This design was run with modified .lib files in place of the original ASAP7 PDK's. Gate delays, capacitances and power were changed (see the excerpt below), so these are not the results of the original ASAP7. The PDK's .lef, .gds and wire RC files are unchanged.

File: config.mk
export PLATFORM = asap7
export DESIGN_NAME = tlk2711_cfg_sequencer
export DESIGN_NICKNAME = d
export VERILOG_FILES = /design/src/rtl/tlk2711_pkg.sv /design/src/rtl/tlk2711_cfg_sequencer.sv
export SDC_FILE = /design/constraint.sdc
export NUM_CORES = 1
export LEC_CHECK = 0
export CAP_MARGIN = 15
export CORE_MARGIN = 1
export CORE_UTILIZATION = 57
export CORNER = TC
export DETAILED_ROUTE_END_ITERATION = 10
export DONT_BUFFER_PORTS = 1
export PLACE_DENSITY = 0.85
export SLEW_MARGIN = 30
export SYNTH_ARGS = -nofsm -noshare
export SYNTH_HDL_FRONTEND = slang
export SYNTH_SLANG_ARGS = --single-unit
export TC_NLDM_LIB_FILES = /design/modified/asap7sc7p5t_AO_RVT_TT_nldm_211120.lib /design/modified/asap7sc7p5t_INVBUF_RVT_TT_nldm_220122.lib /design/modified/asap7sc7p5t_OA_RVT_TT_nldm_211120.lib /design/modified/asap7sc7p5t_SIMPLE_RVT_TT_nldm_211120.lib /design/modified/asap7sc7p5t_SEQ_RVT_TT_nldm_220123.lib
File: constraint.sdc
# times in ps, capacitances in fF
create_clock -name clk -period 390 [get_ports clk]
set_clock_uncertainty 15 [all_clocks]
set_input_delay 19.5 -clock clk [delete_from_list [all_inputs] [get_ports clk]]
set_output_delay 19.5 -clock clk [all_outputs]
set_load 1 [all_outputs]
File: src/rtl/tlk2711_pkg.sv
// Shared definitions for the TLK2711 configuration sequencer:
// register map, TX mode encoding, status source codes and FSM states.
package tlk2711_pkg;

    // Register map of the tlk2711_top register port
    localparam logic [15:0] TX_CTRL = 16'h0100;
    localparam logic [15:0] TX_BASE = 16'h0108;
    localparam logic [15:0] TX_LEN  = 16'h0110;
    localparam logic [15:0] TX_SEG  = 16'h0118;
    localparam logic [15:0] TX_CFG  = 16'h0120;
    localparam logic [15:0] RX_CTRL = 16'h0200;
    localparam logic [15:0] RX_BASE = 16'h0208;
    localparam logic [15:0] LOSS    = 16'h0300;

    typedef enum logic [1:0] {
        MODE_NORM  = 2'd0,
        MODE_LOOP  = 2'd1,
        MODE_KCODE = 2'd2
    } tx_mode_e;

    // Interrupt source codes reported on o_status_src
    localparam logic [1:0] SRC_NONE = 2'd0;
    localparam logic [1:0] SRC_TX   = 2'd1;
    localparam logic [1:0] SRC_RX   = 2'd2;
    localparam logic [1:0] SRC_LOSS = 2'd3;

    typedef enum logic [2:0] {
        ST_IDLE     = 3'd0,
        ST_WR       = 3'd1,
        ST_WAIT_IRQ = 3'd2,
        ST_RD       = 3'd3,
        ST_CLR      = 3'd4,
        ST_FIN      = 3'd5
    } seq_state_e;

    // IRQ status register that belongs to a given source
    function automatic logic [15:0] irq_addr(input logic [1:0] src);
        case (src)
            SRC_TX:  irq_addr = TX_CTRL;
            SRC_RX:  irq_addr = RX_CTRL;
            default: irq_addr = LOSS;
        endcase
    endfunction

endpackage

File: src/rtl/tlk2711_cfg_sequencer.sv
// Hardware sequencer for the tlk2711_top register port: programs one
// transfer descriptor, starts TX (and optionally RX), services the IRQs by
// reading their status registers and reports completion or timeout.
module tlk2711_cfg_sequencer
    import tlk2711_pkg::*;
#(
    parameter int ADDR_WIDTH     = 40,
    parameter int RD_LAT         = 1,
    parameter int TIMEOUT_CYCLES = 1000000
) (
    input  logic                  clk,
    input  logic                  rst_n,
    input  logic                  i_desc_valid,
    output logic                  o_desc_ready,
    input  logic [ADDR_WIDTH-1:0] i_tx_base_addr,
    input  logic [ADDR_WIDTH-1:0] i_rx_base_addr,
    input  logic [31:0]           i_tx_total,
    input  logic [31:0]           i_tx_body,
    input  logic [31:0]           i_tx_tail,
    input  logic [31:0]           i_tx_body_num,
    input  logic [1:0]            i_tx_mode,
    input  logic                  i_rx_en,
    output logic                  o_reg_wen,
    output logic [15:0]           o_reg_waddr,
    output logic [63:0]           o_reg_wdata,
    output logic                  o_reg_ren,
    output logic [15:0]           o_reg_raddr,
    input  logic [63:0]           i_reg_rdata,
    input  logic                  i_tx_irq,
    input  logic                  i_rx_irq,
    input  logic                  i_loss_irq,
    output logic                  o_busy,
    output logic                  o_status_valid,
    output logic [63:0]           o_status,
    output logic [1:0]            o_status_src,
    output logic                  o_done,
    output logic                  o_err
);

    seq_state_e state, state_next;

    logic [ADDR_WIDTH-1:0] tx_base, rx_base;
    logic [31:0]           tx_total, tx_body, tx_tail, tx_body_num;
    tx_mode_e              tx_mode;
    logic                  rx_en;

    logic [2:0]  wr_idx;
    logic [31:0] tcnt;
    logic [2:0]  rd_cnt;
    logic [3:0]  clr_cnt;
    logic        tx_done, rx_done, abort;
    logic [1:0]  src;

    logic [15:0] wr_addr;
    logic [63:0] wr_data;
    logic [2:0]  wr_last;
    logic [1:0]  pick;
    logic        timeout_hit, rd_capture, src_level, clr_exit, all_done;

    // Write table: one register per index, RX start only when enabled
    always_comb begin
        wr_addr = TX_CTRL;
        wr_data = 64'd0;
        case (wr_idx)
            3'd0: begin wr_addr = TX_BASE; wr_data = 64'(tx_base);                     end
            3'd1: begin wr_addr = RX_BASE; wr_data = 64'(rx_base);                     end
            3'd2: begin wr_addr = TX_LEN;  wr_data = {32'd0, tx_total};                end
            3'd3: begin wr_addr = TX_SEG;  wr_data = {tx_tail, tx_body};               end
            3'd4: begin wr_addr = TX_CFG;  wr_data = {tx_body_num, 30'd0, 2'(tx_mode)}; end
            3'd5: begin wr_addr = TX_CTRL; wr_data = 64'd0;                            end
            3'd6: begin wr_addr = RX_CTRL; wr_data = 64'd0;                            end
            default: begin wr_addr = TX_CTRL; wr_data = 64'd0;                         end
        endcase
    end

    // IRQ arbitration (tx > rx > loss, only sources not yet serviced) and exit conditions
    always_comb begin
        pick = SRC_NONE;
        if (i_tx_irq && !tx_done)
            pick = SRC_TX;
        else if (i_rx_irq && rx_en && !rx_done)
            pick = SRC_RX;
        else if (i_loss_irq)
            pick = SRC_LOSS;

        case (src)
            SRC_TX:   src_level = i_tx_irq;
            SRC_RX:   src_level = i_rx_irq;
            SRC_LOSS: src_level = i_loss_irq;
            default:  src_level = 1'b0;
        endcase

        wr_last     = rx_en ? 3'd6 : 3'd5;
        timeout_hit = (TIMEOUT_CYCLES != 0) && (tcnt == 32'(TIMEOUT_CYCLES - 1));
        rd_capture  = (rd_cnt == 3'(RD_LAT));
        clr_exit    = !src_level || (clr_cnt == 4'd15);
        all_done    = tx_done && (rx_done || !rx_en);
    end

    // FSM state register
    always_ff @(posedge clk or negedge rst_n) begin
        if (!rst_n)
            state <= ST_IDLE;
        else
            state <= state_next;
    end

    // FSM next-state logic
    always_comb begin
        state_next = state;
        case (state)
            ST_IDLE:     if (i_desc_valid) state_next = ST_WR;
            ST_WR:       if (wr_idx == wr_last) state_next = ST_WAIT_IRQ;
            ST_WAIT_IRQ: begin
                if (pick != SRC_NONE)
                    state_next = ST_RD;
                else if (timeout_hit)
                    state_next = ST_FIN;
            end
            ST_RD:       if (rd_capture) state_next = ST_CLR;
            ST_CLR:      if (clr_exit) state_next = all_done ? ST_FIN : ST_WAIT_IRQ;
            ST_FIN:      state_next = ST_IDLE;
            default:     state_next = ST_IDLE;
        endcase
    end

    // Descriptor capture, register-bus strobes, counters and status capture
    always_ff @(posedge clk or negedge rst_n) begin
        if (!rst_n) begin
            tx_base        <= '0;
            rx_base        <= '0;
            tx_total       <= '0;
            tx_body        <= '0;
            tx_tail        <= '0;
            tx_body_num    <= '0;
            tx_mode        <= MODE_NORM;
            rx_en          <= 1'b0;
            wr_idx         <= '0;
            tcnt           <= '0;
            rd_cnt         <= '0;
            clr_cnt        <= '0;
            tx_done        <= 1'b0;
            rx_done        <= 1'b0;
            abort          <= 1'b0;
            src            <= SRC_NONE;
            o_reg_wen      <= 1'b0;
            o_reg_waddr    <= '0;
            o_reg_wdata    <= '0;
            o_reg_ren      <= 1'b0;
            o_reg_raddr    <= '0;
            o_status_valid <= 1'b0;
            o_status       <= '0;
            o_status_src   <= SRC_NONE;
        end else begin
            o_reg_wen      <= 1'b0;
            o_reg_ren      <= 1'b0;
            o_status_valid <= 1'b0;
            case (state)
                ST_IDLE: begin
                    if (i_desc_valid) begin
                        tx_base     <= i_tx_base_addr;
                        rx_base     <= i_rx_base_addr;
                        tx_total    <= i_tx_total;
                        tx_body     <= i_tx_body;
                        tx_tail     <= i_tx_tail;
                        tx_body_num <= i_tx_body_num;
                        tx_mode     <= tx_mode_e'(i_tx_mode);
                        rx_en       <= i_rx_en;
                        wr_idx      <= '0;
                        tx_done     <= 1'b0;
                        rx_done     <= 1'b0;
                        abort       <= 1'b0;
                    end
                end
                ST_WR: begin
                    o_reg_wen   <= 1'b1;
                    o_reg_waddr <= wr_addr;
                    o_reg_wdata <= wr_data;
                    wr_idx      <= wr_idx + 3'd1;
                    if (wr_idx == wr_last)
                        tcnt <= '0;
                end
                ST_WAIT_IRQ: begin
                    tcnt <= tcnt + 32'd1;
                    if (pick != SRC_NONE) begin
                        src         <= pick;
                        o_reg_ren   <= 1'b1;
                        o_reg_raddr <= irq_addr(pick);
                        rd_cnt      <= '0;
                    end else if (timeout_hit) begin
                        abort <= 1'b1;
                    end
                end
                ST_RD: begin
                    rd_cnt <= rd_cnt + 3'd1;
                    if (rd_capture) begin
                        o_status       <= i_reg_rdata;
                        o_status_src   <= src;
                        o_status_valid <= 1'b1;
                        clr_cnt        <= '0;
                        if (src == SRC_TX) tx_done <= 1'b1;
                        if (src == SRC_RX) rx_done <= 1'b1;
                    end
                end
                ST_CLR: begin
                    clr_cnt <= clr_cnt + 4'd1;
                    if (clr_exit && !all_done)
                        tcnt <= '0;
                end
                default: ;
            endcase
        end
    end

    assign o_desc_ready = (state == ST_IDLE);
    assign o_busy       = (state != ST_IDLE);
    assign o_done       = (state == ST_FIN);
    assign o_err        = (state == ST_FIN) && abort;

endmodule

File: asap7_excerpts/config.mk
# Excerpt of asap7/config.mk
# A value set with ?= is a default, which the design's own settings replace.
export DONT_USE_CELLS          = *x1p*_ASAP7* *xp*_ASAP7*
export DONT_USE_CELLS          += SDF* ICG*
export IO_PLACER_H             ?= M4
export IO_PLACER_V             ?= M5
export MIN_ROUTING_LAYER       ?= M2
export MIN_CLK_ROUTING_LAYER   ?= M4
export MAX_ROUTING_LAYER       ?= M7
File: asap7_excerpts/tech.lef
# Excerpt of asap7/lef/asap7_tech_1x_201209.lef
LAYER M1
  TYPE ROUTING ;
  DIRECTION VERTICAL ;
  PITCH 0.036 ;
  WIDTH 0.018 ;
END M1
LAYER M2
  TYPE ROUTING ;
  DIRECTION HORIZONTAL ;
  WIDTH 0.018 ;
  PITCH 0.045 0.036 ;
END M2
LAYER M3
  TYPE ROUTING ;
  DIRECTION VERTICAL ;
  PITCH 0.036 ;
  WIDTH 0.018 ;
END M3
LAYER M4
  TYPE ROUTING ;
  DIRECTION HORIZONTAL ;
  PITCH 0.048 ;
  WIDTH 0.024 ;
END M4
LAYER M5
  TYPE ROUTING ;
  DIRECTION VERTICAL ;
  PITCH 0.048 ;
  WIDTH 0.024 ;
END M5
LAYER M6
  TYPE ROUTING ;
  DIRECTION HORIZONTAL ;
  PITCH 0.064 ;
  WIDTH 0.032 ;
END M6
LAYER M7
  TYPE ROUTING ;
  DIRECTION VERTICAL ;
  PITCH 0.064 ;
  WIDTH 0.032 ;
  TYPE ROUTING ;
  DIRECTION VERTICAL ;
END M7
# Excerpt of asap7/lef/asap7sc7p5t_28_R_1x_220121a.lef
SITE asap7sc7p5t
  CLASS CORE ;
  SIZE 0.054 BY 0.270 ;
END asap7sc7p5t
File: asap7_excerpts/setRC.tcl
# Excerpt of asap7/setRC.tcl
# kohm/um and fF/um, for estimates until the routed wires are extracted.
set_layer_rc -layer M2 -resistance 4.62311E-02 -capacitance 1.84542E-01
set_layer_rc -layer M3 -resistance 3.63251E-02 -capacitance 1.53955E-01
set_layer_rc -layer M4 -resistance 2.03083E-02 -capacitance 1.89434E-01
set_layer_rc -layer M5 -resistance 1.93005E-02 -capacitance 1.71593E-01
set_layer_rc -layer M6 -resistance 1.18619E-02 -capacitance 1.76146E-01
set_layer_rc -layer M7 -resistance 1.25311E-02 -capacitance 1.47030E-01
set_wire_rc -signal -resistance 3.23151E-02 -capacitance 1.73323E-01
set_wire_rc -clock -resistance 5.13971E-02 -capacitance 1.44549E-01
File: asap7_excerpts/modified/cells.lib
/* modified .lib: these are not the original PDK's values */
/* An excerpt, not the whole library; the values are the modified ones that the flow read. Cells:
   for some kinds of gate, the type with the most instances after synthesis of run 1. Some cells of
   the worst setup path after synthesis of run 1 are included. Some of that path's arcs have their
   delay table, with only the index points near the path's slews and loads. Further tables are
   examples, with their first few index points only. All files have the units and conditions of the
   first. Other cells, attributes and tables are omitted. */
/* /design/modified/asap7sc7p5t_AO_RVT_TT_nldm_211120.lib (modified) */
library (asap7sc7p5t_AO_RVT_TT_nldm_211120) {
  delay_model : table_lookup;
  capacitive_load_unit (1,ff);
  leakage_power_unit : "1pW";
  time_unit : "1ps";
  voltage_unit : "1V";
  nom_voltage : 0.7;
  lu_table_template (delay_template_7x7_x1) {
    variable_1 : input_net_transition;
    variable_2 : total_output_net_capacitance;
  }
  power_lut_template (power_template_7x7_x1) {
    variable_1 : input_transition_time;
    variable_2 : total_output_net_capacitance;
  }
  cell (AO21x1_ASAP7_75t_R) {
    area : 0.08748;
    leakage_power () {
      value : 128.613;
    }
    pin (Y) {
      direction : output;
      function : "(A1 * A2) + (B)";
      max_capacitance : 46.08;
      timing () {
        related_pin : "A1";
        timing_sense : positive_unate;
        timing_type : combinational;
        cell_rise (delay_template_7x7_x1) {
          index_1 ("5, 10, 20");
          index_2 ("0.72, 1.44, 2.88");
          values ( \
            "15.3139, 18.3197, 23.7814", \
            "16.3315, 19.3358, 24.7925", \
            "18.2006, 21.2081, 26.6759" \
          );
        }
      }
      internal_power () {
        related_pin : "B";
        when : "(!A1 * !A2)";
        rise_power (power_template_7x7_x1) {
          index_1 ("5, 10");
          index_2 ("0.72, 1.44, 2.88");
          values ( \
            "0.109158, 0.113536, 0.117121", \
            "0.104665, 0.108796, 0.112512" \
          );
        }
      }
    }
    pin (A1) {
      direction : input;
      capacitance : 0.650549;
    }
    pin (A2) {
      direction : input;
      capacitance : 0.666923;
    }
    pin (B) {
      direction : input;
      capacitance : 0.667762;
    }
  }
}
/* /design/modified/asap7sc7p5t_INVBUF_RVT_TT_nldm_220122.lib (modified) */
library (asap7sc7p5t_INVBUF_RVT_TT_nldm_211120) {
  lu_table_template (delay_template_7x7_x1) {
    variable_1 : input_net_transition;
    variable_2 : total_output_net_capacitance;
  }
  cell (BUFx2_ASAP7_75t_R) {
    area : 0.0729;
    leakage_power () {
      value : 143.247;
    }
    pin (Y) {
      direction : output;
      function : "A";
      max_capacitance : 92.16;
      timing () {
        related_pin : "A";
        timing_sense : positive_unate;
        timing_type : combinational;
        cell_rise (delay_template_7x7_x1) {
          index_1 ("20, 40");
          index_2 ("5.76, 11.52");
          values ( \
            "30.9044, 42.1791", \
            "36.3804, 47.7034" \
          );
        }
      }
    }
    pin (A) {
      direction : input;
      capacitance : 0.630449;
    }
  }
  cell (INVx1_ASAP7_75t_R) {
    area : 0.04374;
    leakage_power () {
      value : 50.1356;
    }
    pin (Y) {
      direction : output;
      function : "!A";
      max_capacitance : 46.08;
    }
    pin (A) {
      direction : input;
      capacitance : 0.495942;
    }
  }
  cell (INVx5_ASAP7_75t_R) {
    area : 0.10206;
    pin (Y) {
      direction : output;
      function : "!A";
      max_capacitance : 184.32;
      timing () {
        related_pin : "A";
        timing_sense : negative_unate;
        timing_type : combinational;
        cell_rise (delay_template_7x7_x1) {
          index_1 ("40, 80, 160");
          index_2 ("2.88, 5.76");
          values ( \
            "21.7644, 28.9108", \
            "29.2434, 39.2384", \
            "39.4376, 53.0866" \
          );
        }
      }
    }
    pin (A) {
      direction : input;
      capacitance : 2.32599;
    }
  }
}
/* /design/modified/asap7sc7p5t_OA_RVT_TT_nldm_211120.lib (modified) */
library (asap7sc7p5t_OA_RVT_TT_nldm_211120) {
  lu_table_template (delay_template_7x7_x1) {
    variable_1 : input_net_transition;
    variable_2 : total_output_net_capacitance;
  }
  cell (OA21x2_ASAP7_75t_R) {
    area : 0.10206;
    leakage_power () {
      value : 135.145;
    }
    pin (Y) {
      direction : output;
      function : "(A1 * B) + (A2 * B)";
      max_capacitance : 92.16;
    }
    pin (A1) {
      direction : input;
      capacitance : 0.454841;
    }
    pin (A2) {
      direction : input;
      capacitance : 0.479611;
    }
    pin (B) {
      direction : input;
      capacitance : 0.469576;
    }
  }
  cell (OA31x2_ASAP7_75t_R) {
    area : 0.2187;
    pin (Y) {
      direction : output;
      function : "(A1 * B1) + (A2 * B1) + (A3 * B1)";
      max_capacitance : 92.16;
      timing () {
        related_pin : "A2";
        timing_sense : positive_unate;
        timing_type : combinational;
        cell_rise (delay_template_7x7_x1) {
          index_1 ("20, 40");
          index_2 ("1.44, 2.88");
          values ( \
            "45.721, 51.6232", \
            "54.9537, 60.8433" \
          );
        }
      }
    }
    pin (A1) {
      direction : input;
      capacitance : 0.72304;
    }
    pin (A2) {
      direction : input;
      capacitance : 0.72678;
    }
    pin (A3) {
      direction : input;
      capacitance : 0.872185;
    }
    pin (B1) {
      direction : input;
      capacitance : 0.411476;
    }
  }
}
/* /design/modified/asap7sc7p5t_SIMPLE_RVT_TT_nldm_211120.lib (modified) */
library (asap7sc7p5t_SIMPLE_RVT_TT_nldm_211120) {
  lu_table_template (delay_template_7x7_x1) {
    variable_1 : input_net_transition;
    variable_2 : total_output_net_capacitance;
  }
  power_lut_template (power_template_7x7_x1) {
    variable_1 : input_transition_time;
    variable_2 : total_output_net_capacitance;
  }
  cell (AND3x1_ASAP7_75t_R) {
    area : 0.08748;
    leakage_power () {
      value : 122.927;
    }
    pin (Y) {
      direction : output;
      function : "(A * B * C)";
      max_capacitance : 46.08;
      timing () {
        related_pin : "A";
        timing_sense : positive_unate;
        timing_type : combinational;
        cell_rise (delay_template_7x7_x1) {
          index_1 ("10, 20, 40");
          index_2 ("1.44, 2.88");
          values ( \
            "42.1648, 52.1399", \
            "46.4641, 56.5375", \
            "54.2401, 64.4411" \
          );
        }
      }
    }
    pin (A) {
      direction : input;
      capacitance : 0.666423;
    }
    pin (B) {
      direction : input;
      capacitance : 0.624907;
    }
    pin (C) {
      direction : input;
      capacitance : 0.624088;
    }
  }
  cell (NAND2x1_ASAP7_75t_R) {
    area : 0.08748;
    leakage_power () {
      value : 64.7772;
    }
    pin (Y) {
      direction : output;
      function : "(!A) + (!B)";
      max_capacitance : 46.08;
      timing () {
        related_pin : "A";
        timing_sense : negative_unate;
        timing_type : combinational;
        cell_rise (delay_template_7x7_x1) {
          index_1 ("5, 10, 20");
          index_2 ("0.72, 1.44");
          values ( \
            "10.6884, 13.7415", \
            "12.4553, 15.6086", \
            "16.2232, 19.3171" \
          );
        }
      }
    }
    pin (A) {
      direction : input;
      capacitance : 0.871361;
    }
    pin (B) {
      direction : input;
      capacitance : 0.871491;
    }
  }
  cell (NOR2x1_ASAP7_75t_R) {
    area : 0.08748;
    leakage_power () {
      value : 52.5202;
    }
    pin (Y) {
      direction : output;
      function : "(!A * !B)";
      max_capacitance : 46.08;
      timing () {
        related_pin : "A";
        timing_sense : negative_unate;
        timing_type : combinational;
        cell_rise (delay_template_7x7_x1) {
          index_1 ("5, 10, 20");
          index_2 ("0.72, 1.44, 2.88");
          values ( \
            "9.02126, 11.7484, 17.1208", \
            "10.4828, 13.2314, 18.6318", \
            "12.8032, 15.8618, 21.2911" \
          );
        }
      }
      internal_power () {
        related_pin : "B";
        rise_power (power_template_7x7_x1) {
          index_1 ("5, 10");
          index_2 ("0.72, 1.44");
          values ( \
            "0.266855, 0.272085", \
            "0.258394, 0.266442" \
          );
        }
      }
    }
    pin (A) {
      direction : input;
      capacitance : 0.831129;
    }
    pin (B) {
      direction : input;
      capacitance : 0.844259;
    }
  }
  cell (OR3x2_ASAP7_75t_R) {
    area : 0.10206;
    pin (Y) {
      direction : output;
      function : "(A) + (B) + (C)";
      max_capacitance : 92.16;
      timing () {
        related_pin : "A";
        timing_sense : positive_unate;
        timing_type : combinational;
        cell_rise (delay_template_7x7_x1) {
          index_1 ("20, 40");
          index_2 ("1.44, 2.88, 5.76, 11.52");
          values ( \
            "21.1952, 24.5659, 30.7445, 42.7291", \
            "26.1565, 29.5592, 35.8457, 47.8832" \
          );
        }
      }
    }
    pin (A) {
      direction : input;
      capacitance : 0.638777;
    }
    pin (B) {
      direction : input;
      capacitance : 0.595201;
    }
    pin (C) {
      direction : input;
      capacitance : 0.626908;
    }
  }
  cell (OR4x1_ASAP7_75t_R) {
    area : 0.10206;
    leakage_power () {
      value : 79.9442;
    }
    pin (Y) {
      direction : output;
      function : "(A) + (B) + (C) + (D)";
      max_capacitance : 46.08;
    }
    pin (A) {
      direction : input;
      capacitance : 0.643869;
    }
    pin (B) {
      direction : input;
      capacitance : 0.596003;
    }
    pin (C) {
      direction : input;
      capacitance : 0.591599;
    }
    pin (D) {
      direction : input;
      capacitance : 0.612611;
    }
  }
  cell (TIEHIx1_ASAP7_75t_R) {
    area : 0.04374;
    leakage_power () {
      value : 0.57871;
    }
    pin (H) {
      direction : output;
      function : "1";
    }
  }
}
/* /design/modified/asap7sc7p5t_SEQ_RVT_TT_nldm_220123.lib (modified) */
library (asap7sc7p5t_SEQ_RVT_TT_nldm_220123) {
  lu_table_template (delay_template_7x7) {
    variable_1 : input_net_transition;
    variable_2 : total_output_net_capacitance;
  }
  power_lut_template (passive_power_template_7x1) {
    variable_1 : input_transition_time;
  }
  cell (DFFASRHQNx1_ASAP7_75t_R) {
    area : 0.37908;
    leakage_power () {
      value : 222.187;
    }
    pin (QN) {
      direction : output;
      function : "IQN";
      max_capacitance : 46.08;
      timing () {
        related_pin : "CLK";
        timing_sense : non_unate;
        timing_type : rising_edge;
        cell_fall (delay_template_7x7) {
          index_1 ("5, 10, 20");
          index_2 ("5.76, 11.52");
          values ( \
            "102.42, 129.87", \
            "104.616, 132.072", \
            "108.887, 136.346" \
          );
        }
      }
    }
    pin (CLK) {
      direction : input;
      capacitance : 0.449012;
      internal_power () {
        when : "(!D * !RESETN * !SETN * !QN)";
        rise_power (passive_power_template_7x1) {
          index_1 ("5, 10");
          values ( \
            "0.218951, 0.216569" \
          );
        }
      }
    }
    pin (D) {
      direction : input;
      capacitance : 0.544829;
    }
    pin (RESETN) {
      direction : input;
      capacitance : 0.717596;
    }
    pin (SETN) {
      direction : input;
      capacitance : 1.04707;
    }
    ff (IQN,IQNN) {
      clear : "!SETN";
      clocked_on : "CLK";
      next_state : "!D";
      preset : "!RESETN";
    }
  }
}
The following results are with the modified .lib, not the original.
---- The excerpt's cells in the synthesized netlist of run 1 ----
instances and area
  cell type         count  area (um^2)
  DFFASRHQNx1       401    152.011
  AO21x1            353    30.880
  INVx1             212    9.273
  NOR2x1            192    16.796
  BUFx2             141    10.279
  AND3x1            113    9.885
  OA21x2            69     7.042
  OR4x1             34     3.470
  NAND2x1           30     2.624
  OA31x2            2      0.437
  OR3x2             2      0.204
  INVx5             1      0.102
  TIEHIx1           1      0.044
  other types (26)  316    36.902
  total             1,867  279.951

---- Slew, load and delay along the worst setup path after synthesis of run 1 ----
No wires, ideal clock.
launch
  kind .................................... flip-flop to flip-flop
  clock arrival at the launching flip-flop .. 0.0 ps
arcs
  cell type    pins     edges       slew at the input (ps)  fanout  load (fF)  arc delay (ps)  output arrival (ps)
  DFFASRHQNx1  CLK->QN  rise->fall  0.0                     7       6.39       103.2           103.2
  INVx5        A->Y     fall->rise  76.6                    5       3.25       29.8            133.1
  AND3x1       A->Y     rise->rise  34.9                    5       2.88       62.4            195.5
  AND4x1       B->Y     rise->rise  49.8                    1       0.63       57.2            252.7
  BUFx2        A->Y     rise->rise  22.8                    10      6.38       32.9            285.6
  OR3x2        A->Y     rise->rise  31.0                    9       5.07       32.1            317.7
  OA31x2       A2->Y    rise->rise  26.8                    1       0.54       45.2            362.8
at the end point
  data arrival time ....................... 362.8 ps
  data required time ...................... 343.3 ps
  path slack .............................. -19.5 ps

The following results are with the modified .lib, not the original.
==> results of run 1 <==
-- final timing paths --
kind                                    from               to  slack [ps]  cells after the start
max reg2reg                         state[2]  o_reg_wdata[51]         -15                      8
min                        i_tx_base_addr[5]       tx_base[5]         -55                      4
min in group asynchronous              rst_n         tcnt[22]           8                      7
min reg2reg                   o_reg_waddr[9]   o_reg_waddr[9]          58                      1
max                                 state[2]  o_reg_wdata[51]         -15                      8
max in group asynchronous              rst_n      tx_base[11]         173                      8
-- cells in the mapped netlist (all sizes together), types with 4 or more instances --
cell | n | area [sq um]
OR5 | 9 | 1.05
NAND2 | 30 | 2.62
OR3 | 32 | 2.83
AO21 | 353 | 30.9
AOI21 | 10 | 1.17
AND2 | 67 | 5.86
BUF | 155 | 11.9
DFFASRHQN | 401 | 152
INV | 219 | 9.77
OA21 | 69 | 7.04
OAI21 | 19 | 2.22
AO221 | 36 | 5.25
AND3 | 114 | 10.1
OA22 | 7 | 1.02
AND4 | 12 | 1.22
AO32 | 13 | 1.52
NOR2 | 192 | 16.8
OAI22 | 57 | 8.31
OA222 | 4 | 0.700
OR4 | 34 | 3.47
NOR3 | 5 | 0.933
OR2 | 12 | 1.05
OA211 | 8 | 0.933
-- cell type report --
type / instances / area, sq um / share of cell area
tap: 162 / 4.72 / 0.0120
clock inverter: 15 / 2.38 / 0.00602
clock buffer: 21 / 6.30 / 0.0159
timing repair buffer: 1192 / 93.7 / 0.237
multi-input combinational: 1090 / 107 / 0.272
tie: 426 / 18.6 / 0.0472
sequential: 401 / 152 / 0.385
inverter: 219 / 9.83 / 0.0249
-- repair_timing --
item / 4_1_cts / 5_1_grt
endpoints found under the setup margin: 256 / 194
pin swaps: 0 / 13
resized for setup: 2 / 30
hold buffers: 488 / 589
hold endpoints to repair: 692 / 276
gates cloned: 0 / 3
setup buffers: 2 / 9
-- cell families after synthesis --
family | share of synthesized area
compound gates | 0.215
simple gates | 0.165
flops | 0.543
buf+inv | 0.0772
other cells | 0.000312
-- worst min-delay path: stages --
cell and delay, ps:
BUFx2 15, BUFx2 17, BUFx2 17, AO21x1 18
-- metal layers --
metal / wire [um] / vias to the layer above / GRT usage
M7: 11 / - / 0
M6: 17 / 6 / 0
M5: 791 / 24 / 0.0448
M4: 2010 / 706 / 0.0517
M3: 5170 / 4400 / 0.317
M2: 2370 / 14016 / 0.344
M1: - / 8820 / -
-- sequential cells by signal, indices dropped and copies added, names as in the netlist, 3 cells and up --
register     count
rd_cnt           3
tx_tail         32
o_status        64
tcnt            32
tx_body_num     32
wr_idx           3
tx_total        32
o_reg_wdata     64
tx_body         32
o_reg_waddr      5
state            3
clr_cnt          4
tx_base         40
rx_base         40
-- where the power goes --
part	switching (mW)	total [mW]	leakage, nW	internal, mW
registers	0.376	1.97	51.6	1.60
clock network	0.461	0.744	12.5	0.282
logic	1.66	3.11	210	1.45
==> key figures, run 1 <==
CTS
  – Num CTS Buffers: 20
  – CTS tree: built
  – Root Driver: BUFx8
  – H-tree depth: 1
  – Worst-case clock buffer depth: 3
  – Clk Latency, worst-skew pair: 102 ps
  – Reg clk slew, reported paths: ~30 ps
  – Clock sink count: 401

Die
  – IO Count: 450
  – Starting Density: 0.580
  – Die width: 24.2 um
  – Row count: 81
  – Total die area: around 580 sq um
  – Die Span Y: roughly 24 um
  – Core box area: 483 sq um

Placed design
  – Post-DP HPWL: 4.85 mm
  – Dpl cells: 2396
  – IO Port Bufs: 0
  – Pre-CTS setup slack: -18.2 ps
  – GPL Wtd Cong: 0.602
  – Area after DPL: 303 sq um

Setup path
  – Cell family contributing the most delay on the critical path: buffers and inverters
  – Startpoint Class: flop
  – Crit path kind: reg -> reg
  – Crit path buf inv count: 4
  – Required @ worst endpoint: 450 ps
  – Crit-path slowest cell: DFFASRHQNx1
  – Arr. time, crit path: around 460 ps
  – Max incr delay on CP: 91 ps
  – CP Capture Type: flop
  – Cell Chain, Critical Path: INVx5 > OR3x2 > INVx4 > BUFx10 > NAND2x1 > BUFx4f > OAI22x1 > AO21x1
  – Crit-path max FO: 53

GRT
  – Pin count of the biggest net entering global routing: 205
  – GRT Total Usage: 0.153
  – First-pass GRT wire length: 11.6 mm
  – Vias in the first global route: ~20000
  – GRT overflow: 0

Power
  – P_leak: 274 nW
  – Peak supply drop: between 0.01 and 0.015 V
  – Power Density: 14800 nW/um^2
  – Tot Pwr: 5.83 mW

Detailed routing
  – Drt wl/cell: 2.94 um
  – Drt drc: 0
  – Routed WL: between 10 and 15 mm
  – Via/cell ratio: 7.93
  – Via count: around 28000
  – Pre-antenna DRT Iters: 5
  – Final antenna-violating net count: 0
  – Initial DRC count: 1055

STA
  – Slew Viols, Final: 0
  – # setup viols final: between 70 and 80
  – Min cycle time layout: 405 ps
  – Worst slew pin tran: 233 ps
  – Final worst slack: -14.6 ps
  – F_max: 2470 MHz
  – Max-Slew Margin vs Limit: 0.272
  – Final hold violations: a little over 200
  – Final period util: 1.04
  – Unrepaired setup endpoints after global routing: true
  – Final setup TNS: -296 ps
  – Hold_ws: -54.9 ps

Job
  – MaxCap Viol Count: 0

Outcome
  – Run status: complete, but fails checks
  – Failing checks: hold timing, setup timing

Layout
  – Final-stage net count: 3631
  – Final Core Density: 0.818
  – Layout area overhead: 41.1%
  – Fraction of layout cells with a size suffix above 1: 0.424
  – Fillers: 1321
  – Finished Cell Area: 395 sq um
  – Final cell count without fillers: 3526
  – Number of diodes: 0
  – Most frequent cells in the layout: BUFx2, DFFASRHQNx1, TIEHIx1
  – Most common cell after layout, fill and taps aside: BUFx2

Synthesis
  – Ys flop type: DFFASRHQNx1
  – Synth warn: 1
  – Flops & latches, synth: about 400
  – Synthesized instance count: about 1900
  – Synthesized area per cell: 0.150 sq um
  – Synth cell types: 39
  – Synth async-reset ratio: 1.00
  – Synth Cell Area: 280 sq um
  – Register area share after synthesis: 0.543

Hold path
  – HP Class: in -> reg
(Power assumes the default switching activity.)
==> inputs of run 2 (changes only) <==
==> constraint.sdc (replaced) <==
# times in ps, capacitances in fF
create_clock -name clk -period 390 [get_ports clk]
set_clock_uncertainty 15 [all_clocks]
set_input_delay 58.5 -clock clk [delete_from_list [all_inputs] [get_ports clk]]
set_output_delay 58.5 -clock clk [all_outputs]
set_load 1 [all_outputs]
The following results are with the modified .lib, not the original.
==> key figures, run 2 (synthesized netlist as in run 1, its figures left out) <==
Layout
  – Leading registers by flop count: o_reg_wdata (64), o_status (64)
  – Fillers: 1275
  – Most common cell after layout, fill and taps aside: BUFx2
  – Number of diodes: 0
  – Layout area overhead: 39.4%
  – Most frequent cells in the layout: BUFx2, DFFASRHQNx1, TIEHIx1
  – Final-stage net count: 3559
  – Fraction of layout cells with a size suffix above 1: 0.411
  – Final cell count without fillers: 3454

Setup path
  – Cell Chain, Critical Path: BUFx3 > AND3x4 > AND2x4 > BUFx24 > NOR2x2 > AO21x1 > BUFx3
  – Cell family contributing the most delay on the critical path: simple AND/OR/NAND/NOR gates
  – Startpoint Class: flop
  – Crit path buf inv count: 3
  – Max incr delay on CP: ~93 ps
  – Critical R2R Capture: rx_base[10]
  – CP Capture Type: flop
  – Required @ worst endpoint: 446 ps
  – Crit-path slowest cell: DFFASRHQNx1
  – R2R cell count: 7
  – Reg2reg start: state[2]
  – Crit-path max FO: 96
  – R2r setup slk: -45 ps
  – Cell mode on critical path: BUFx3
  – Crit path kind: reg -> reg
  – Arr. time, crit path: 491 ps

Detailed routing
  – Drt wl/cell: 3.07 um
  – Via count: 28084
  – Wl on M2: between 2 and 2.5 mm
  – Routed WL: ~11 mm
  – Via/cell ratio: 8.13
  – Final antenna-violating net count: 0
  – Initial DRC count: 1291
  – Pre-antenna DRT Iters: 6
  – Drt drc: 0
  – M3 Routed Length: 5.04 mm
  – WL M4: 2.26 mm

Job
  – MaxCap Viol Count: 0

Power
  – Power Density: 15000 nW/um^2
  – Peak supply drop: about 0.011 V
  – Tot Pwr: 5.85 mW
  – P_leak: ~270 nW

Die
  – Row count: 81
  – Core box area: 483 sq um
  – Die Span Y: 24.2 um
  – IO Count: 450
  – Die width: roughly 24 um
  – Total die area: 584 sq um
  – Starting Density: 0.580

GRT
  – M3 usage: 0.331
  – Vias in the first global route: approximately 21000
  – GRT overflow: 0
  – First-pass GRT wire length: around 12 mm
  – Pin count of the biggest net entering global routing: between 200 and 250
  – Grt peak-use layer: M2
  – Routing usage on M2: 0.352
  – M4 Track Usage GR: 0.0551
  – GRT Total Usage: 0.160

STA
  – Final hold violations: 0
  – F_max: 2300 MHz
  – Final period util: 1.12
  – Final setup TNS: -1515 ps
  – Worst slew pin tran: roughly 270 ps
  – Slew Viols, Final: 0
  – Max-Slew Margin vs Limit: 0.149
  – Min cycle time layout: 435 ps
  – Final worst slack: -45.4 ps
  – Unrepaired setup endpoints after global routing: true
  – # setup viols final: 85

CTS
  – Clock sink count: about 400
  – Root Driver: BUFx8
  – Num CTS Buffers: 20
  – CTS tree: built
  – Clk Latency, worst-skew pair: around 100 ps
  – H-tree depth: 1
  – Reg clk slew, reported paths: 21 ps
  – Worst-case clock buffer depth: 3

Placed design
  – IO Port Bufs: 0
  – Pre-CTS setup slack: -18.2 ps
  – Post-DP HPWL: 4.85 mm
  – Dpl cells: 2396
  – GPL Wtd Cong: 0.602

Outcome
  – Run status: complete, but fails checks
  – Failing checks: setup timing

Hold path
  – HP Class: in -> async
## run 2: cell types whose count changed in the layout (fill, tap and decap cells not counted), sizes merged
cell | previous run | this run
BUF | 1213 | 1141
## run 2: what timing repair did
action / 4_1_cts / 5_1_grt
resized for setup: 6 / 43
setup buffers: 5 / 10
endpoints found under the setup margin: 258 / 168
hold endpoints to repair: 683 / 207
hold buffers: 488 / 512
pin swaps: 0 / 12
gates cloned: 0 / 4
## run 2: layout make-up
cell class | count | area (sq um) | share of cell area
sequential | 401 | 152 | 0.389
multi-input combinational | 1090 | 107 | 0.275
timing repair buffer | 1120 | 89.2 | 0.229
tie | 426 | 18.6 | 0.0477
inverter | 219 | 9.86 | 0.0253
clock buffer | 21 | 6.30 | 0.0161
tap | 162 | 4.72 | 0.0121
clock inverter | 15 | 2.38 | 0.00609
## run 2: how the worst max path moves through the flow
stage               slack, ps         endpoint  startpoint  depth (start not counted)
global placement          -10       clr_cnt[0]    state[0]                          6
finish                    -45      rx_base[10]    state[2]                          7
global route              -33     tx_total[26]    state[2]                          6
CTS                        -2  o_reg_wdata[56]    state[2]                          8
detailed placement        -18       clr_cnt[0]    state[0]                          6
floorplan                  -9         tcnt[16]    state[1]                          7
## run 2: power breakdown
| group | switching [mW] | internal (mW) | leakage, nW |
|---|---|---|---|
| registers | 0.383 | 1.60 | 51.6 |
| clock network | 0.462 | 0.282 | 12.5 |
| logic | 1.69 | 1.44 | 203 |
| total | 2.53 | 3.32 | 267 |
## run 2: per-layer routing
metal | share of wire | vias up
M7 | 0.0025 | -
M1 | - | 8676
M3 | 0.48 | 4581
M4 | 0.21 | 841
M2 | 0.23 | 13916
M6 | 0.0044 | 12
M5 | 0.079 | 58
## run 2: metrics by stage
step	area, sq um	hold WS, ps	util
floorplan	299	16.6	-
global placement	303	17.5	0.628
detailed placement	303	17.5	0.628
CTS	348	-44.4	0.721
global route	390	-0.942	0.808
finish	390	0.0188	0.808
## run 2: worst reg2reg max path, stage delays in order, from the launching register on
cell         delay, ps
DFFASRHQNx1         93
BUFx3               33
AND3x4              41
AND2x4              41
BUFx24              33
NOR2x2             111
AO21x1              22
BUFx3               21
